--- src/rtl/divider_iterative_32b.sv ---
// Multi-cycle restoring divider: one quotient bit per cycle behind val/rdy request/response streams.
// Optional DIVIDER_SIGNED_EN adds istream_signed for two's-complement operands (truncating division).
module divider_iterative_32b #(
    parameter int unsigned WIDTH = 32
) (
    input  logic             clk,
    input  logic             rst,
    input  logic             istream_val,
    output logic             istream_rdy,
    input  logic [WIDTH-1:0] istream_msg_a,
    input  logic [WIDTH-1:0] istream_msg_b,
`ifdef DIVIDER_SIGNED_EN
    input  logic             istream_signed,
`endif
    output logic             ostream_val,
    input  logic             ostream_rdy,
    output logic [WIDTH-1:0] ostream_msg_quot,
    output logic [WIDTH-1:0] ostream_msg_rem
);

    localparam int unsigned CW = (WIDTH > 1) ? $clog2(WIDTH) : 1;
    localparam logic [CW-1:0] LAST = CW'(WIDTH - 1);

    localparam logic [1:0] IDLE = 2'd0;
    localparam logic [1:0] CALC = 2'd1;
    localparam logic [1:0] DONE = 2'd2;

    logic [1:0]       state;
    logic [CW-1:0]    cnt;
    logic [WIDTH-1:0] rem_r;
    logic [WIDTH-1:0] quot_r;
    logic [WIDTH-1:0] div_r;

    logic [WIDTH:0]   shifted;
    logic [WIDTH:0]   trial;
    logic [WIDTH-1:0] step_rem;
    logic [WIDTH-1:0] step_quot;
    logic [WIDTH-1:0] fin_rem;
    logic [WIDTH-1:0] fin_quot;
    logic [WIDTH-1:0] in_a;
    logic [WIDTH-1:0] in_b;

    // The working remainder is WIDTH+1 bits so the borrow shows up as trial's MSB;
    // the restored value is always < divisor, so only WIDTH bits need storing.
    always_comb begin
        shifted   = {rem_r, quot_r[WIDTH-1]};
        trial     = shifted - {1'b0, div_r};
        step_quot = {quot_r[WIDTH-2:0], ~trial[WIDTH]};
        step_rem  = trial[WIDTH] ? shifted[WIDTH-1:0] : trial[WIDTH-1:0];
    end

`ifdef DIVIDER_SIGNED_EN
    logic neg_q;
    logic neg_r;
    logic in_neg_q;
    logic in_neg_r;

    always_comb begin
        in_neg_r = istream_signed & istream_msg_a[WIDTH-1];
        in_neg_q = istream_signed & (istream_msg_a[WIDTH-1] ^ istream_msg_b[WIDTH-1]);
        in_a     = in_neg_r ? -istream_msg_a : istream_msg_a;
        in_b     = (istream_signed & istream_msg_b[WIDTH-1]) ? -istream_msg_b : istream_msg_b;
        fin_quot = neg_q ? -step_quot : step_quot;
        fin_rem  = neg_r ? -step_rem : step_rem;
    end
`else
    always_comb begin
        in_a     = istream_msg_a;
        in_b     = istream_msg_b;
        fin_quot = step_quot;
        fin_rem  = step_rem;
    end
`endif

    always_ff @(posedge clk or posedge rst) begin
        if (rst) begin
            state  <= IDLE;
            cnt    <= '0;
            rem_r  <= '0;
            quot_r <= '0;
            div_r  <= '0;
`ifdef DIVIDER_SIGNED_EN
            neg_q  <= 1'b0;
            neg_r  <= 1'b0;
`endif
        end else begin
            case (state)
                IDLE: begin
                    if (istream_val) begin
                        if (istream_msg_b != '0) begin
                            state  <= CALC;
                            cnt    <= '0;
                            quot_r <= in_a;
                            div_r  <= in_b;
                            rem_r  <= '0;
`ifdef DIVIDER_SIGNED_EN
                            neg_q  <= in_neg_q;
                            neg_r  <= in_neg_r;
`endif
                        end else begin
                            state  <= DONE;
                            quot_r <= '1;
                            rem_r  <= istream_msg_a;
                            div_r  <= istream_msg_b;
                        end
                    end
                end
                CALC: begin
                    cnt <= cnt + 1'b1;
                    if (cnt == LAST) begin
                        state  <= DONE;
                        quot_r <= fin_quot;
                        rem_r  <= fin_rem;
                    end else begin
                        quot_r <= step_quot;
                        rem_r  <= step_rem;
                    end
                end
                DONE: begin
                    if (ostream_rdy) state <= IDLE;
                end
                default: state <= IDLE;
            endcase
        end
    end

    assign istream_rdy      = (state == IDLE);
    assign ostream_val      = (state == DONE);
    assign ostream_msg_quot = quot_r;
    assign ostream_msg_rem  = rem_r;

endmodule

--- config.mk ---
export PLATFORM = ihp-sg13g2
export DESIGN_NAME = divider_iterative_32b
export DESIGN_NICKNAME = d
export VERILOG_FILES = /design/src/rtl/divider_iterative_32b.sv
export SDC_FILE = /design/constraint.sdc
export NUM_CORES = 1
export LEC_CHECK = 0
export CAP_MARGIN = 20
export CORE_UTILIZATION = 53
export DETAILED_ROUTE_END_ITERATION = 16
export DONT_BUFFER_PORTS = 1
export PLACE_DENSITY_LB_ADDON = 0.08
export SLEW_MARGIN = 20
export SYNTH_ARGS = -nofsm -noshare
export SYNTH_HDL_FRONTEND = slang
export SYNTH_SLANG_ARGS = --single-unit
export TNS_END_PERCENT = 20
--- constraint.sdc ---
create_clock -name clk -period 3.4 [get_ports clk]
set_clock_uncertainty 0.2 [all_clocks]
set_input_delay 0.17 -clock clk [delete_from_list [all_inputs] [get_ports clk]]
set_output_delay 0.17 -clock clk [all_outputs]
set_load 0.1 [all_outputs]
==> impl_metrics.toml, run 1 <==
[floorplanning]
start_util_pct = 54.9
die_area_mm2 = 0.0380
dieWidth_um = 195
core.rowCount = 41
boundaryPins = 134
taps = 0
die_h_um = 195
core_mm2 = 0.0247

[route]
via_count = 7167
antenna_left = 0
drt_iter0_markers = 565
wire_per_inst_um = 32.3
drc = 0
dr.pass1.iters = 5
vias_per_cell = 6.99
drt_wl_total_mm = 33.2

[placed_design]
place.gp.congestion = 0.558
io_buffers = 0
dpl.hpwl_mm = 26.1

[finish]
layout_commonest_cell = "buf_1"
n_antenna_cell = 0
drive_above_1_share_pct = 2.83
final_cell_mix = "buf_1, dfrbpq_1, nor3_1"
area_delta_synth_final_pct = 11.3
nNetsFinal = 1087
fin_util_pct = 61.1

[setup_path]
worstPathArrival_ns = 2.94
max_stage_delay_ns = 0.26
worstPathMaxFanout = 8
crit_chain = "nor2b_2 -> a221oi_1 -> and4_1 -> o21ai_1 -> nand4_1 -> a221oi_1 -> a221oi_1 -> o21ai_1 -> nand4_1 -> or2_2 -> buf_1 -> buf_1 -> or4_1 -> nand4_1"
critPathBufInv = 2
setup.worst_path.end_class = "flop"
cp_slowest_cell = "a221oi_1"
startpoint_type = "flop"
critPathKind = "flop to flop"
critPathTopFamily = "simple AND/OR/NAND/NOR gates"
worstPathRequired_ns = 3.38

[logic_synthesis]
yosysUniqueCellTypes = 37
synth_area_mm2 = 0.0136
ys_seq_area_share_pct = 37.2
synthCells = 910
yosys_warnings = 1
netlist_top_cells_area = "dfrbpq_1, nor3_1, mux2_1"
yosys.area.top_type_share_pct = 37.2
yosysTopAreaCell = "dfrbpq_1"
synth_nets = 978
syn_area_per_cell_um2 = 14.9
synth_seq_cells = 103

[sta]
layout_min_cycle_time_ns = 2.96
fanout_violations = 1
tightest_slew_ns = 0.940
relSlewSlack_pct = 62.5
finalMaxSlewViolations = 0
clock.fmax_ghz = 0.338
finalHoldViolations = 0
tns_ns = 0
setup_viol = 0
post-route-period-util_pct = 87.1
rsz0062_at_grt = "no"

[cts]
h-tree-depth = 4
tritoncts = "built"
clock_path_buffers = 2
clock-root-buffer = "buf_8"
cts_buffers = 17
cts.repair.resized = 0
clkTransAtPathRegs_ns = 0.03
post-cts-setup-buffers = 0
clock-sinks = 103
worst_skew_pair.late_latency_ns = 0.31

[grt]
grt_max_degree = 17
grt_usage_pct = 11.6
grt_overflow_total = 0
antenna_found_initial = 0
grt_pass1_vias = 7131
grt_pass1_wl_mm = 50.8

[hold_path]
hold_path.class = "primary input to flop"

[run_status]
violations = "max-fanout violations"
status = "finished with violations"

[job]
max_cap_violations = 0
cells in the mapped netlist (all sizes together):
| cell | number |
|---|---|
| a21o | 39 |
| a21oi | 33 |
| a221oi | 16 |
| a22oi | 33 |
| and2 | 28 |
| and3 | 3 |
| and4 | 3 |
| buf | 96 |
| dfrbpq | 103 |
| dlygate4sd2 | 3 |
| inv | 37 |
| mux2 | 35 |
| nand2 | 45 |
| nand2b | 32 |
| nand3 | 51 |
| nand3b | 7 |
| nand4 | 33 |
| nor2 | 61 |
| nor2b | 27 |
| nor3 | 78 |
| nor4 | 18 |
| o21ai | 56 |
| or2 | 5 |
| or3 | 3 |
| or4 | 21 |
| xnor2 | 31 |
| xor2 | 13 |
worst paths after layout:
path	from	endpoint	slack [ns]	cells past startpoint
max	div_r[1]	ostream_msg_rem[5]	0.44	14
min	istream_msg_a[17]	ostream_msg_rem[17]	0.03	3
max reg2reg	div_r[1]	ostream_msg_rem[5]	0.44	14
min reg2reg	cnt[2]	cnt[2]	0.12	1
max in group asynchronous	rst	div_r[0]	1.72	6
min in group asynchronous	rst	ostream_msg_quot[22]	0.28	2
worst reg2reg max path: stages, from the launching register on:
cell      delay, ns
dfrbpq_1       0.25
nor2b_2        0.15
a221oi_1       0.11
and4_1         0.17
o21ai_1        0.11
nand4_1        0.19
a221oi_1       0.24
a221oi_1       0.26
o21ai_1        0.17
nand4_1        0.18
or2_2          0.20
buf_1          0.18
buf_1          0.16
or4_1          0.21
nand4_1        0.05
registers in the layout, summed over array words and instances (netlist names):
register / count
ostream_msg_rem: 32
state: 2
cnt: 5
ostream_msg_quot: 32
div_r: 32
cells by family (layout without fill, tap and decap cells):
family / Yosys count / count (layout) / synth area share (%)
and+or+nand+nor: 415 / 415 / 28.6
AOI/OAI and AO/OA: 177 / 177 / 14.0
buffers and inverters: 136 / 252 / 10.8
DFF: 103 / 103 / 37.2
xor gates and xnor gates: 44 / 44 / 4.71
muxes: 35 / 35 / 4.70
stage by stage:
step / cell area, um^2 / hold slack (ns) / setup slack [ns] / cells
global placement: 13200 / 0.0878 / 0.627 / 932
floorplan: 13600 / 0.0722 / 0.487 / 910
finish: 15100 / 0.0310 / 0.440 / 1026
CTS: 15100 / 0.00903 / 0.477 / 1026
global route: 15100 / 0.0443 / 0.203 / 1026
detailed placement: 13200 / 0.103 / 0.484 / 932
area by class of cell:
cell class	instances	area, um^2
Inverter	37	203
Multi-Input combinational cell	671	7050
Timing Repair Buffer	189	1990
Fill cell	1280	9610
Clock buffer	17	749
Clock inverter	9	49.0
Sequential cell	103	5050
metal layers:
metal / up-vias / wire length, um / global-route usage (%)
Metal3: 281 / 16500 / 20.2
Metal5: - / 48 / 0
Metal2: 3359 / 15100 / 26.2
Metal1: 3520 / - / -
Metal4: 7 / 1540 / 0.591
what timing repair did:
item	4_1_cts	5_1_grt
hold buffers	68	0
hold endpoints to repair	100	0
setup endpoints to repair	0	0
Power of run 1 is left out: the tool's default activity adds up to more than one toggle a clock period on the data nets, which glitch-free logic cannot reach.
==> run 2: changes to the inputs <==
MAX_ROUTING_LAYER = Metal4   (was default)
PLACE_DENSITY = 0.76   (was default)
PLACE_DENSITY_LB_ADDON = default   (was 0.08)
==> impl_metrics.toml, run 2 (same netlist as run 1, synthesis figures left out) <==
[finish]
final_cell_mix = "buf_1, dfrbpq_1, nor3_1"
n_antenna_cell = 0
fin_util_pct = 61.0
layout_commonest_cell = "buf_1"
fin_cells = 1023
fillCellCount = 1284
drive_above_1_share_pct = 2.74
nNetsFinal = 1084
area_delta_synth_final_pct = 11.1

[cts]
post-cts-setup-buffers = 0
clkTransAtPathRegs_ns = 0.03
cts_buffers = 17
clock_path_buffers = 2
h-tree-depth = 4
cts.repair.resized = 0
clock-root-buffer = "buf_8"
postCtsHoldBufs = 69
tritoncts = "built"
worst_skew_pair.late_latency_ns = 0.30
clock-sinks = 103

[setup_path]
worstPathRequired_ns = 3.37
critPathKind = "flop to flop"
startpoint_type = "flop"
worstPathMaxFanout = 8
crit_path_start = "div_r[1]"
worstPathArrival_ns = 3.03
r2r-start = "div_r[1]"
setup.worst_path.end_class = "flop"

[grt]
top_usage_layer = "Metal2"
grt_usage_pct = 15.1
grt_pass1_wl_mm = 48.6
grt_use_metal2_pct = 27.6
grt_pass1_vias = 7027
metal3_usage_pct = 16.3
grt_util_metal4_pct = 0.881
grt_overflow_total = 0
grt_max_degree = 17
antenna_found_initial = 0

[placed_design]
io_buffers = 0
place_ws_ns = 0.441
dpl.hpwl_mm = 24.2
placed_cells_incl_taps = 928
place.gp.congestion = 0.680

[sta]
relSlewSlack_pct = 78.1
finalHoldViolations = 0
layout_min_cycle_time_ns = 3.06
setup_viol = 0
post-route-period-util_pct = 90.0
rsz0062_at_grt = "no"
clock.fmax_ghz = 0.327
tns_ns = 0
finalMaxSlewViolations = 0
fanout_violations = 1
finalWorstSetupSlack_ns = 0.340
tightest_slew_ns = 0.550

[route]
drt_iter0_markers = 531
dr.pass1.iters = 4
via_count = 7146
drt_wl_total_mm = 31.2
drc = 0
vias_per_cell = 6.99
antenna_left = 0
wire_per_inst_um = 30.4

[run_status]
violations = "max-fanout violations"
status = "finished with violations"

[hold_path]
hold_path.startpoint = "istream_msg_a[17]"
hold_path.class = "primary input to flop"

[job]
max_cap_violations = 0

[floorplanning]
die_area_mm2 = 0.0380
taps = 0
boundaryPins = 134
core.rowCount = 41
start_util_pct = 54.9
die_h_um = 195
core_mm2 = 0.0247
dieWidth_um = 195
==> run 2: worst max-delay path, stage by stage, from the launching register on <==
cell,delay [ns]
dfrbpq_1,0.24
nor2b_2,0.12
a221oi_1,0.19
and4_1,0.25
o21ai_1,0.09
nand4_1,0.05
buf_1,0.13
a221oi_1,0.13
a221oi_1,0.42
nand3b_1,0.16
nand4_1,0.13
or2_2,0.20
buf_1,0.15
buf_1,0.19
or4_1,0.22
nand4_1,0.05
==> run 2: worst paths after layout <==
path	to	slack (ns)	depth (start not counted)
max	ostream_msg_rem[5]	0.34	15
min	ostream_msg_rem[17]	0.06	3
max reg2reg	ostream_msg_rem[5]	0.34	15
min reg2reg	cnt[2]	0.10	1
max in group asynchronous	ostream_msg_rem[17]	1.88	5
min in group asynchronous	state[1]	0.32	2
==> run 2: per-layer routing <==
metal,wire (um),vias to the layer above,part of all wire (%)
Metal1,-,3512,-
Metal3,13300,324,43
Metal2,15500,3310,50
Metal4,2280,0,7.3
Metal5,0,-,0
==> run 2: stage by stage <==
step / area, um^2 / hold WS, ns
2_1_floorplan: 13600 / 0.0722
6_report: 15100 / 0.0558
4_1_cts: 15100 / 0.0399
3_3_place_gp: 13100 / 0.0923
5_1_grt: 15100 / 0.0402
3_5_place_dp: 13100 / 0.0963
==> run 2: area by class of cell <==
type	instances	area (um^2)	share of cell area, %
multi-input cells	671	7050	46.8
flip-flops and latches	103	5050	33.5
repair buffers	186	1980	13.1
clock buffers	17	749	4.97
inverters	37	203	1.35
clock inverters	9	49.0	0.325
Power of run 2 is left out for the same reason.
